File: src/rtl/psum_pack_1_16.sv
// ---------------------------------------------------------------------------
// psum_pack_1_16
//
// Serial-to-parallel packer feeding the 16-to-1 FP16 adder tree. Partial sums
// arrive one word per beat on a ready/valid stream and are collected into one
// of two ping-pong banks. When a bank holds LANES words it is presented as one
// LANES*DATA_W vector on a second ready/valid interface, while the other bank
// keeps collecting. Lane words are opaque bit patterns; nothing is interpreted.
//
// Parameters
//   DATA_W  width of one lane (FP16 bit pattern)
//   LANES   lanes per output vector, power of two, >= 2
//
// Ports
//   clk        clock, all state on the rising edge
//   rst        asynchronous, active-high reset
//   flush      (only with PSUM_PACK_FLUSH_EN) close a partial bank, zero-padded
//   in_valid   input word valid
//   in_ready   packer can take a word this cycle (registered state only)
//   in_data    input word
//   vec_valid  packed vector available
//   vec_ready  downstream accepts the vector
//   vec_data   packed vector, lane k at bits [k*DATA_W +: DATA_W]
//   lane_cnt   number of lanes filled in the current write bank
//
// Build option
//   PSUM_PACK_FLUSH_EN  adds the flush input. Without it a vector is emitted
//                       only after exactly LANES accepted words.
// ---------------------------------------------------------------------------
module psum_pack_1_16 #(
   parameter int DATA_W = 16,
   parameter int LANES  = 16
) (
   input  logic                      clk,
   input  logic                      rst,
`ifdef PSUM_PACK_FLUSH_EN
   input  logic                      flush,
`endif
   input  logic                      in_valid,
   output logic                      in_ready,
   input  logic [DATA_W-1:0]         in_data,
   output logic                      vec_valid,
   input  logic                      vec_ready,
   output logic [LANES*DATA_W-1:0]   vec_data,
   output logic [$clog2(LANES):0]    lane_cnt
);

   localparam int PTR_W = $clog2(LANES);
   localparam int VEC_W = LANES * DATA_W;
   localparam logic [PTR_W-1:0] LAST_LANE = PTR_W'(LANES - 1);

   // Bank storage and control state
   logic [VEC_W-1:0] bank0_q;
   logic [VEC_W-1:0] bank1_q;
   logic [1:0]       full_q;
   logic [1:0]       full_d;
   logic             wr_sel_q;
   logic             wr_sel_d;
   logic             rd_sel_q;
   logic             rd_sel_d;
   logic [PTR_W-1:0] wr_ptr_q;
   logic [PTR_W-1:0] wr_ptr_d;

   // Write-side datapath
   logic [VEC_W-1:0] wr_cur;
   logic [VEC_W-1:0] wr_vec_d;

   // Handshake / event decode
   logic in_acc;
   logic vec_acc;
   logic lane_last;
   logic flush_go;
   logic bank_done;
   logic bank_wr;

   // -----------------------------------------------------------------------
   // Handshake decode. in_ready and vec_valid come straight from registered
   // full flags, so neither ready nor valid has a combinational input path.
   // -----------------------------------------------------------------------
   assign in_ready  = ~full_q[wr_sel_q];
   assign vec_valid = full_q[rd_sel_q];
   assign vec_data  = rd_sel_q ? bank1_q : bank0_q;
   assign lane_cnt  = {1'b0, wr_ptr_q};

   assign in_acc    = in_valid & in_ready;
   assign vec_acc   = vec_valid & vec_ready;
   assign lane_last = (wr_ptr_q == LAST_LANE);

`ifdef PSUM_PACK_FLUSH_EN
   // A flush closes the bank only if it actually holds something: either
   // earlier words (wr_ptr > 0) or the word being accepted this very cycle.
   assign flush_go = flush & in_ready & (in_acc | (wr_ptr_q != '0));
`else
   assign flush_go = 1'b0;
`endif

   // Bank closes on the last lane or on an effective flush
   assign bank_done = (in_acc & lane_last) | flush_go;
   assign bank_wr   = in_acc | flush_go;

   // -----------------------------------------------------------------------
   // Next contents of the write bank: the accepted word lands in lane
   // wr_ptr; on a flush every lane from wr_ptr upward that did not just
   // receive the word is padded with zero (+0.0).
   // -----------------------------------------------------------------------
   assign wr_cur = wr_sel_q ? bank1_q : bank0_q;

   always_comb begin
      wr_vec_d = wr_cur;
      for (int k = 0; k < LANES; k++) begin
         if (in_acc && (wr_ptr_q == PTR_W'(k))) begin
            wr_vec_d[k*DATA_W +: DATA_W] = in_data;
         end else if (flush_go && (PTR_W'(k) >= wr_ptr_q)) begin
            wr_vec_d[k*DATA_W +: DATA_W] = '0;
         end
      end
   end

   // -----------------------------------------------------------------------
   // Control next-state. A bank completing and the other bank being read
   // out on the same edge touch different full bits (the write bank is
   // empty, the read bank is full), so both updates simply apply.
   // -----------------------------------------------------------------------
   always_comb begin
      full_d   = full_q;
      wr_sel_d = wr_sel_q;
      rd_sel_d = rd_sel_q;
      wr_ptr_d = wr_ptr_q;

      if (bank_done) begin
         full_d[wr_sel_q] = 1'b1;
         wr_sel_d         = ~wr_sel_q;
         wr_ptr_d         = '0;
      end else if (in_acc) begin
         wr_ptr_d = wr_ptr_q + 1'b1;
      end

      if (vec_acc) begin
         full_d[rd_sel_q] = 1'b0;
         rd_sel_d         = ~rd_sel_q;
      end
   end

   // -----------------------------------------------------------------------
   // State registers. Reset clears the bank data too so vec_data reads zero
   // after reset and any partial fill is discarded.
   // -----------------------------------------------------------------------
   always_ff @(posedge clk or posedge rst) begin
      if (rst) begin
         bank0_q  <= '0;
         bank1_q  <= '0;
         full_q   <= '0;
         wr_sel_q <= 1'b0;
         rd_sel_q <= 1'b0;
         wr_ptr_q <= '0;
      end else begin
         full_q   <= full_d;
         wr_sel_q <= wr_sel_d;
         rd_sel_q <= rd_sel_d;
         wr_ptr_q <= wr_ptr_d;
         if (bank_wr) begin
            if (wr_sel_q) begin
               bank1_q <= wr_vec_d;
            end else begin
               bank0_q <= wr_vec_d;
            end
         end
      end
   end

endmodule

File: config.mk
export PLATFORM = asap7
export DESIGN_NAME = psum_pack_1_16
export DESIGN_NICKNAME = d
export VERILOG_FILES = /design/src/rtl/psum_pack_1_16.sv
export SDC_FILE = /design/constraint.sdc
export NUM_CORES = 2
export LEC_CHECK = 0
export ABC_AREA = 1
export BUFFER_PORTS_ARGS = -buffer_cell BUFx2_ASAP7_75t_R
export CAP_MARGIN = 20
export CORE_MARGIN = 1
export CORE_UTILIZATION = 50
export CORNER = BC
export DETAILED_ROUTE_END_ITERATION = 6
export GPL_TIMING_DRIVEN = 0
export PLACE_DENSITY = 0.81
export REMOVE_ABC_BUFFERS = 1
export SLEW_MARGIN = 0
export SYNTH_ARGS = -nofsm -noshare
export SYNTH_HDL_FRONTEND = slang
export SYNTH_SLANG_ARGS = --single-unit
File: constraint.sdc
# times in ps, capacitances in fF
create_clock -name clk -period 2360 [get_ports clk]
set_input_delay 236 -clock clk [delete_from_list [all_inputs] [get_ports clk]]
set_output_delay 236 -clock clk [all_outputs]
set_load 1 [all_outputs]
File: asap7_excerpts/config.mk
# Excerpt of asap7/config.mk
# The design's config.mk overrides what is set with ?=.
export DONT_USE_CELLS          = *x1p*_ASAP7* *xp*_ASAP7*
export DONT_USE_CELLS          += SDF* ICG*
export PLACE_DENSITY ?= 0.60
export MIN_ROUTING_LAYER       ?= M2
export MIN_CLK_ROUTING_LAYER   ?= M4
export MAX_ROUTING_LAYER       ?= M7
File: asap7_excerpts/tech.lef
# Excerpt of asap7/lef/asap7_tech_1x_201209.lef
LAYER M2
  TYPE ROUTING ;
  DIRECTION HORIZONTAL ;
  WIDTH 0.018 ;
  PITCH 0.045 0.036 ;
END M2
LAYER M3
  TYPE ROUTING ;
  DIRECTION VERTICAL ;
  PITCH 0.036 ;
  WIDTH 0.018 ;
END M3
LAYER M4
  TYPE ROUTING ;
  DIRECTION HORIZONTAL ;
  PITCH 0.048 ;
  WIDTH 0.024 ;
END M4
LAYER M5
  TYPE ROUTING ;
  DIRECTION VERTICAL ;
  PITCH 0.048 ;
  WIDTH 0.024 ;
END M5
LAYER M6
  TYPE ROUTING ;
  DIRECTION HORIZONTAL ;
  PITCH 0.064 ;
  WIDTH 0.032 ;
END M6
LAYER M7
  TYPE ROUTING ;
  DIRECTION VERTICAL ;
  PITCH 0.064 ;
  WIDTH 0.032 ;
  TYPE ROUTING ;
  DIRECTION VERTICAL ;
END M7
# Excerpt of asap7/lef/asap7sc7p5t_28_R_1x_220121a.lef
SITE asap7sc7p5t
  CLASS CORE ;
  SIZE 0.054 BY 0.270 ;
END asap7sc7p5t
File: asap7_excerpts/setRC.tcl
# Excerpt of asap7/setRC.tcl
# Resistance in kohm and capacitance in fF, per um of wire. Final timing uses extracted values instead.
set_layer_rc -layer M2 -resistance 4.62311E-02 -capacitance 1.84542E-01
set_layer_rc -layer M3 -resistance 3.63251E-02 -capacitance 1.53955E-01
set_layer_rc -layer M4 -resistance 2.03083E-02 -capacitance 1.89434E-01
set_layer_rc -layer M5 -resistance 1.93005E-02 -capacitance 1.71593E-01
set_layer_rc -layer M6 -resistance 1.18619E-02 -capacitance 1.76146E-01
set_layer_rc -layer M7 -resistance 1.25311E-02 -capacitance 1.47030E-01
set_wire_rc -signal -resistance 3.23151E-02 -capacitance 1.73323E-01
set_wire_rc -clock -resistance 5.13971E-02 -capacitance 1.44549E-01
File: asap7_excerpts/cells.lib
/* Parts of the Liberty data used for synthesis and timing (excerpt, values as in the source). It
   holds, for a selection of cell families, the type with the most instances after synthesis. Some
   cells of the worst setup path after layout are included. Delay tables are given for some arcs of
   that path. Further tables are examples, with their first few index points only. Units and nominal
   conditions, the same in each file, are given once. Everything else is left out. */
/* asap7/lib/NLDM/asap7sc7p5t_AO_RVT_FF_nldm_211120.lib.gz */
library (asap7sc7p5t_AO_RVT_FF_nldm_211120) {
  delay_model : table_lookup;
  capacitive_load_unit (1,ff);
  leakage_power_unit : "1pW";
  time_unit : "1ps";
  voltage_unit : "1V";
  nom_temperature : 0;
  nom_voltage : 0.77;
  operating_conditions (PVT_0P77V_0C) {
    process : 1;
    temperature : 0;
    voltage : 0.77;
  }
  power_lut_template (power_template_7x7_x1) {
    variable_1 : input_transition_time;
    variable_2 : total_output_net_capacitance;
  }
  cell (AO21x1_ASAP7_75t_R) {
    area : 0.08748;
    leakage_power () {
      value : 82.0151;
    }
    pin (Y) {
      direction : output;
      function : "(A1 * A2) + (B)";
      internal_power () {
        related_pin : "B";
        when : "(!A1 * !A2)";
        rise_power (power_template_7x7_x1) {
          index_1 ("5, 10");
          index_2 ("0.72, 1.44, 2.88");
          values ( \
            "0.124563, 0.130423, 0.135505", \
            "0.118582, 0.123404, 0.128664" \
          );
        }
      }
    }
    pin (A1) {
      direction : input;
      capacitance : 0.620008;
      rise_capacitance : 0.620008;
      fall_capacitance : 0.611597;
    }
    pin (A2) {
      direction : input;
      capacitance : 0.634173;
      rise_capacitance : 0.634173;
      fall_capacitance : 0.634001;
    }
    pin (B) {
      direction : input;
      capacitance : 0.634463;
      rise_capacitance : 0.626818;
      fall_capacitance : 0.634463;
    }
  }
}
/* asap7/lib/NLDM/asap7sc7p5t_INVBUF_RVT_FF_nldm_220122.lib.gz */
library (asap7sc7p5t_INVBUF_RVT_FF_nldm_211120) {
  lu_table_template (delay_template_7x7_x1) {
    variable_1 : input_net_transition;
    variable_2 : total_output_net_capacitance;
  }
  cell (BUFx16f_ASAP7_75t_R) {
    area : 0.32076;
    pin (Y) {
      direction : output;
      function : "A";
      timing () {
        related_pin : "A";
        timing_sense : positive_unate;
        timing_type : combinational;
        cell_rise (delay_template_7x7_x1) {
          index_1 ("5, 10, 20, 40, 80, 160, 320");
          index_2 ("11.52, 23.04, 46.08, 92.16, 184.32, 368.64, 737.28");
          values ( \
            "14.8431, 17.6043, 22.475, 31.6194, 49.5529, 85.2844, 156.68", \
            "16.3919, 19.1444, 24.0205, 33.1706, 51.137, 86.8441, 158.235", \
            "19.241, 21.9877, 26.831, 35.9678, 53.9177, 89.6474, 161.041", \
            "23.3116, 26.1329, 31.077, 40.2238, 58.1562, 93.8836, 165.28", \
            "28.6731, 31.6045, 36.6105, 45.7797, 63.7812, 99.5095, 170.827", \
            "35.3562, 38.506, 43.7962, 52.9194, 70.8734, 106.567, 178.273", \
            "43.3387, 46.8634, 52.4107, 61.8639, 79.7734, 115.32, 186.714" \
          );
        }
      }
    }
    pin (A) {
      direction : input;
      capacitance : 2.5975;
      rise_capacitance : 2.59713;
      fall_capacitance : 2.5975;
    }
  }
}
/* asap7/lib/NLDM/asap7sc7p5t_OA_RVT_FF_nldm_211120.lib.gz */
library (asap7sc7p5t_OA_RVT_FF_nldm_211120) {
  cell (OAI21x1_ASAP7_75t_R) {
    area : 0.11664;
    leakage_power () {
      value : 91.5746;
    }
    pin (Y) {
      direction : output;
      function : "(!A1 * !A2) + (!B)";
    }
    pin (A1) {
      direction : input;
      capacitance : 1.23921;
      rise_capacitance : 1.23921;
      fall_capacitance : 1.22492;
    }
    pin (A2) {
      direction : input;
      capacitance : 1.07892;
      rise_capacitance : 1.07761;
      fall_capacitance : 1.07892;
    }
    pin (B) {
      direction : input;
      capacitance : 1.37889;
      rise_capacitance : 1.37827;
      fall_capacitance : 1.37889;
    }
  }
}
/* asap7/lib/NLDM/asap7sc7p5t_SIMPLE_RVT_FF_nldm_211120.lib.gz */
library (asap7sc7p5t_SIMPLE_RVT_FF_nldm_250407) {
  lu_table_template (delay_template_7x7) {
    variable_1 : input_net_transition;
    variable_2 : total_output_net_capacitance;
  }
  cell (NAND2x1_ASAP7_75t_R) {
    area : 0.08748;
    cell_leakage_power : 73.0228;
    leakage_power () {
      value : 73.0228;
    }
    pin (Y) {
      direction : output;
      function : "(!A) + (!B)";
      timing () {
        related_pin : "A";
        timing_sense : negative_unate;
        timing_type : combinational;
        cell_rise (delay_template_7x7) {
          index_1 ("5, 10, 20, 40, 80, 160, 320");
          index_2 ("0.72, 1.44, 2.88, 5.76, 11.52, 23.04, 46.08");
          values ( \
            "7.75494, 9.7572, 13.6493, 21.2951, 36.4812, 66.7706, 127.311", \
            "9.39398, 11.4082, 15.3268, 23.0008, 38.2052, 68.507, 129.047", \
            "12.2943, 14.6909, 18.764, 26.4519, 41.6977, 72.0438, 132.584", \
            "16.4925, 19.5726, 24.8797, 33.49, 48.736, 79.0879, 139.679", \
            "22.6271, 26.6672, 33.6571, 44.9163, 62.784, 93.2773, 153.858", \
            "31.9254, 37.2873, 46.4897, 61.2265, 84.8613, 121.191, 182.38", \
            "47.13, 54.009, 65.6682, 85.2453, 116.418, 164.373, 238.201" \
          );
        }
      }
    }
    pin (A) {
      direction : input;
      capacitance : 1.07898;
      rise_capacitance : 1.07898;
      fall_capacitance : 1.04531;
    }
    pin (B) {
      direction : input;
      capacitance : 1.08055;
      rise_capacitance : 1.07894;
      fall_capacitance : 1.08055;
    }
  }
  cell (NOR2x1_ASAP7_75t_R) {
    area : 0.08748;
    cell_leakage_power : 45.8729;
    leakage_power () {
      value : 45.8729;
    }
    pin (Y) {
      direction : output;
      function : "(!A * !B)";
    }
    pin (A) {
      direction : input;
      capacitance : 1.08944;
      rise_capacitance : 1.05275;
      fall_capacitance : 1.08944;
    }
    pin (B) {
      direction : input;
      capacitance : 1.10419;
      rise_capacitance : 1.10419;
      fall_capacitance : 1.10223;
    }
  }
}
/* asap7/lib/NLDM/asap7sc7p5t_SEQ_RVT_FF_nldm_220123.lib */
library (asap7sc7p5t_SEQ_RVT_FF_nldm_220123) {
  power_lut_template (passive_power_template_7x1) {
    variable_1 : input_transition_time;
  }
  cell (DFFASRHQNx1_ASAP7_75t_R) {
    area : 0.37908;
    leakage_power () {
      value : 190.671;
    }
    pin (QN) {
      direction : output;
      function : "IQN";
    }
    pin (CLK) {
      direction : input;
      capacitance : 0.503152;
      rise_capacitance : 0.503152;
      fall_capacitance : 0.502958;
      internal_power () {
        when : "(!D * !RESETN * !SETN * !QN)";
        rise_power (passive_power_template_7x1) {
          index_1 ("5, 10");
          values ( \
            "0.3345, 0.32966" \
          );
        }
      }
    }
    pin (D) {
      direction : input;
      capacitance : 0.623429;
      rise_capacitance : 0.623429;
      fall_capacitance : 0.620511;
    }
    pin (RESETN) {
      direction : input;
      capacitance : 0.802909;
      rise_capacitance : 0.802909;
      fall_capacitance : 0.800303;
    }
    pin (SETN) {
      direction : input;
      capacitance : 1.16446;
      rise_capacitance : 1.16211;
      fall_capacitance : 1.16446;
    }
    ff (IQN,IQNN) {
      clear : "!SETN";
      clocked_on : "CLK";
      next_state : "!D";
      preset : "!RESETN";
    }
  }
}
# == The excerpt's cells in the synthesized netlist ==
# synth_cell_usage
lib_cell,n,total_area_um2
AO21x1,756,66.135
NAND2x1,741,64.823
NOR2x1,521,45.577
DFFASRHQNx1,520,197.122
OAI21x1,497,57.970
other types (21),1211,103.985
all cells,4246,535.611

# == Worst setup path after layout, arc by arc ==
# With extracted wires. A load is pins plus wire; the timer also models wire resistance, so a delay can differ from the table's value at that load.
# layout_launch
path_type,input-to-reg
input_arrival_ps,236.0
# layout_arcs
lib_cell,pins,edges,input_wire_delay_ps,input_transition_ps,fanout,load_cap_fF,arc_delay_ps
BUFx5,A to Y,fall to fall,0.0,0.2,37,37.21,22.0
BUFx16f,A to Y,fall to fall,5.2,50.8,53,52.73,27.5
BUFx16f,A to Y,fall to fall,11.3,43.0,78,73.37,27.5
INVx1,A to Y,fall to rise,56.7,179.9,3,5.66,57.6
NOR2x2,A to Y,rise to fall,0.3,72.9,21,40.95,69.8
BUFx16f,A to Y,fall to fall,8.0,127.2,23,40.53,39.6
BUFx16f,A to Y,fall to fall,16.2,57.9,15,26.59,28.8
BUFx16f,A to Y,fall to fall,5.3,24.8,21,38.27,22.1
INVx3,A to Y,fall to rise,5.7,27.7,24,37.06,33.9
BUFx16f,A to Y,rise to rise,0.7,86.8,36,53.29,29.2
BUFx16f,A to Y,rise to rise,29.2,96.4,28,39.49,31.1
BUFx16f,A to Y,rise to rise,2.9,28.0,30,41.95,20.1
NAND2x1,B to Y,rise to fall,28.6,91.6,1,1.13,13.1
NAND2x1,A to Y,fall to rise,0.1,20.8,1,0.73,12.5
# layout_path_end
t_arrival_ps,841.4
required_ps,2418.7
path_slack_ps,1577.3

==> tab_implementation.tex <==
\begin{tabular}{lr}
\hline
Metric & Value \\
\hline
\multicolumn{2}{l}{\textbf{Clock tree}} \\
Clock insertion delay at the later pin of the skew report & $\sim$80 ps \\
Clock Sink Count & 520 \\
Total clock buffers created by CTS & 29 \\
Clock transition at the register clock pins on the worst setup and hold paths after CTS & 14 ps \\
Post-CTS resize count & 0 \\
Root buffer selected by CTS & BUFx8 \\
Post-CTS setup buffers & 0 \\
TritonCTS clock tree & built \\
Maximum clock path buffer count & 3 \\
CTS Hold Bufs & 0 \\
Max H-tree Level & 1 \\
\multicolumn{2}{l}{\textbf{Floorplan}} \\
Floorplan core area & 1059 µm² \\
DIE HEIGHT & around 35 µm \\
Initial core utilization & 50.60\% \\
Cell Rows & between 100 and 150 \\
Number of top-level design ports & 283 \\
Overall die width & 34.73 µm \\
Die area & around 1200 µm² \\
\multicolumn{2}{l}{\textbf{Timing}} \\
Setup skew after layout & approximately 10 ps \\
Maximum clock frequency & around 1.3 GHz \\
Final setup slack of the worst path & $\sim$1600 ps \\
Pins Over Slew Limit & 0 \\
Smallest hold slack & around 50 ps \\
Transition time of the tightest slew-check pin & 229.2 ps \\
Hold violation count in the final report & 0 \\
Worst slew margin relative to its limit & 28.39\% \\
Final number of setup-violating endpoints & 0 \\
Share of the clock period used by the worst path & around a third \\
Post-route minimum period & 782.7 ps \\
Unrepaired setup endpoints after global routing & no \\
\multicolumn{2}{l}{\textbf{Global route}} \\
Pin count of the biggest net entering global routing & 97 \\
Total overflow reported by the global router & 0 \\
First-pass GRT wire length & around 20 mm \\
Number of global-route vias before repair & between 30000 and 40000 \\
Global routing's busiest layer & M2 \\
M2 track utilization from global routing & a little under a third \\
M3 usage & 28.45\% \\
Overall track demand over capacity in global routing & a little over an eighth \\
M4 routing resource usage after global routing & under 10\% \\
\multicolumn{2}{l}{\textbf{Placed design}} \\
Routability cong. & approximately 0.54 \\
Detail Placement HPWL & slightly below 9 mm \\
Post-Place Setup Slack & 1594 ps \\
Number of port buffers & 281 \\
\multicolumn{2}{l}{\textbf{Yosys}} \\
Area share of the leading cell type in the synthesized netlist & between 30\% and 40\% \\
Mean cell area of the mapped netlist & between 0.1 and 0.15 µm² \\
Cell count after synthesis & 4246 \\
Post-synthesis cell type with the largest combined area & DFFASRHQNx1 \\
Netlist area before placement & between 500 and 600 µm² \\
Top post-synthesis cells by area & DFFASRHQNx1, AO21x1, NAND2x1, OAI21x1, NOR2x1 \\
Number of distinct library cells after synthesis & 26 \\
Total of flip-flops plus latches after synthesis & 520 \\
Proportion of synthesized chip area in sequential cells & $\sim$37\% \\
Count of yosys warnings during synthesis & 1 \\
\multicolumn{2}{l}{\textbf{Setup path}} \\
Critical-path top delay cell & NOR2x2 \\
Startpoint Class & primary input \\
Classification of the worst setup path & in2reg \\
Crit path capture & bank0\_q[180]\$\_DFFE\_PP0P\_ \\
Cell Chain, Critical Path & BUFx5, BUFx16f, BUFx16f, INVx1, NOR2x2, BUFx16f, BUFx16f, BUFx16f, INVx3, BUFx16f, BUFx16f, BUFx16f, NAND2x1, NAND2x1 \\
Launch point of the worst reg-to-reg path & wr\_sel\_q\$\_DFFE\_PP0P\_ \\
R2R Path End & bank0\_q[180]\$\_DFFE\_PP0P\_ \\
Logic depth of the worst register-to-register path & 14 \\
CP arrival & approximately 840 ps \\
CP endpoint kind & register \\
Data required time at the worst endpoint & about 2400 ps \\
Max incr delay on CP & between 60 and 70 ps \\
Worst setup path startpoint & in\_valid \\
CP max FO & a little under 80 \\
Register-to-register setup slack & 1793 ps \\
Most common cell on crit path & BUFx16f \\
\multicolumn{2}{l}{\textbf{Final layout}} \\
Total of fill cells in the finished design & between 5000 and 6000 \\
Number of antenna cells inserted & 0 \\
Storage cell area & roughly 200 µm² \\
Area taken by multi-input logic gates & $\sim$300 µm² \\
Number of nets in the finished design & a little under 5000 \\
Share of cells above drive strength 1 & $\sim$16\% \\
Synth-to-layout area growth & 13.10\% \\
Commonest cells after routing, fill and taps aside & AO21x1, NAND2x1, DFFASRHQNx1, TIEHIx1, NOR2x1 \\
Commonest non-fill, non-tap cell in the layout & AO21x1 \\
\multicolumn{2}{l}{\textbf{Drt}} \\
Total Wirelength & roughly 13 mm \\
Initial drt markers & about 650 \\
Vias per inst & $\sim$7.7 \\
DRC violation count after routing & 0 \\
First-pass detailed-route iteration total & 4 \\
Vias after detailed routing & 39940 \\
DR WL/cell & $\sim$2.6 µm \\
Number of nets still failing antenna checks after routing & 0 \\
\multicolumn{2}{l}{\textbf{Run}} \\
Number of violations of the max-capacitance limit & 0 \\
\multicolumn{2}{l}{\textbf{Power}} \\
Worst vdd ir & approximately 1.7 mV \\
Leakage power figure & 308.5 nW \\
Pwr per Cell Area & between 4000 and 5000 nW/µm² \\
\multicolumn{2}{l}{\textbf{Min path}} \\
Class of the most critical hold timing path & reg2reg \\
\multicolumn{2}{l}{\textbf{Status}} \\
Status & finished, final reports clean \\
\hline
\end{tabular}
-- kinds of logic after synthesis --
group | synth area share [%]
AO/OA/AOI/OAI | 29.15
AND/OR/NAND/NOR | 26.21
other | 0.01633
flip-flops | 36.80
buffers and inverters | 7.731
XOR/XNOR | 0.08983
-- cells in the mapped netlist --
cell type and n:
AND2x2 277, AND3x1 1, AND4x1 1, AO21x1 756
AOI21x1 273, BUFx10 1, BUFx2 238, BUFx3 33
BUFx4 1, BUFx4f 17, BUFx5 39, BUFx6f 11
DFFASRHQNx1 520, INVx1 284, INVx2 4, INVx3 1
NAND2x1 741, NAND2x2 1, NAND3x2 15, NOR2x1 521
NOR2x2 7, OA21x2 2, OAI21x1 497, TIEHIx1 1
TIELOx1 1, XOR2x2 3
-- worst max-delay path: cells and delay by family --
kind | cells | cell delay [ps]
buffers and inverters | 11 | 340
AND/OR/NAND/NOR | 3 | 95
-- through the flow --
stage / power, W / setup TNS, ps / utilization (%) / cells / area, µm²
after floorplan: 0.002745 / -542537 / - / 4425 / 529.6
after global placement: 0.003367 / -1278250 / 52.80 / 5007 / 558.9
after detailed placement: 0.002315 / 0 / 56.08 / 5127 / 593.7
after CTS: 0.002565 / 0 / 57.23 / 5180 / 605.8
after global routing: 0.002654 / 0 / 57.23 / 5180 / 605.8
final: 0.002568 / 0 / 57.23 / 5180 / 605.8
-- where the power goes --
group	switching, W	total [W]	internal (W)
Sequential	0.000122	0.000663	0.000540
Clock	0.000129	0.000250	0.000121
Combinational	0.000933	0.00166	0.000722
Total	0.00118	0.00257	0.00138
-- sequential cells by signal, indices dropped and copies added, names as in the netlist --
name / cells
wr_ptr_q: 4
wr_sel_q: 1
bank1_q: 256
rd_sel_q: 1
bank0_q: 256
full_q: 2
-- layer usage --
layer / wire length (µm) / part of all wire (%) / vias up
M1: - / - / 14360
M2: 4546 / 34 / 22300
M3: 6878 / 51 / 3050
M4: 1756 / 13 / 229
M5: 234 / 1.7 / 0
M6: 0 / 0 / 0
M7: 0 / 0 / -
-- area by class of cell --
type	instances	area share [%]
multi-input combinational	3095	49.07
sequential	520	32.54
clock inverter	19	0.4284
timing repair buffer	401	9.054
inverter	289	2.118
tap	301	1.449
tie	521	3.762
clock buffer	34	1.576
-- worst min-delay path by stage --
stage | start | endpoint | slack [ps] | cells after the start
3_3_place_gp | bank0_q[249]$_DFFE_PP0P_ | bank0_q[249]$_DFFE_PP0P_ | 49 | 3
6_report | bank0_q[250]$_DFFE_PP0P_ | bank0_q[250]$_DFFE_PP0P_ | 50 | 3
3_5_place_dp | bank0_q[251]$_DFFE_PP0P_ | bank0_q[251]$_DFFE_PP0P_ | 50 | 3
4_1_cts | bank0_q[251]$_DFFE_PP0P_ | bank0_q[251]$_DFFE_PP0P_ | 50 | 3
5_1_grt | bank1_q[31]$_DFFE_PP0P_ | bank1_q[31]$_DFFE_PP0P_ | 51 | 2
2_1_floorplan | bank0_q[240]$_DFFE_PP0P_ | bank0_q[240]$_DFFE_PP0P_ | 48 | 3
Note: power is estimated with default switching activity, not from simulation.
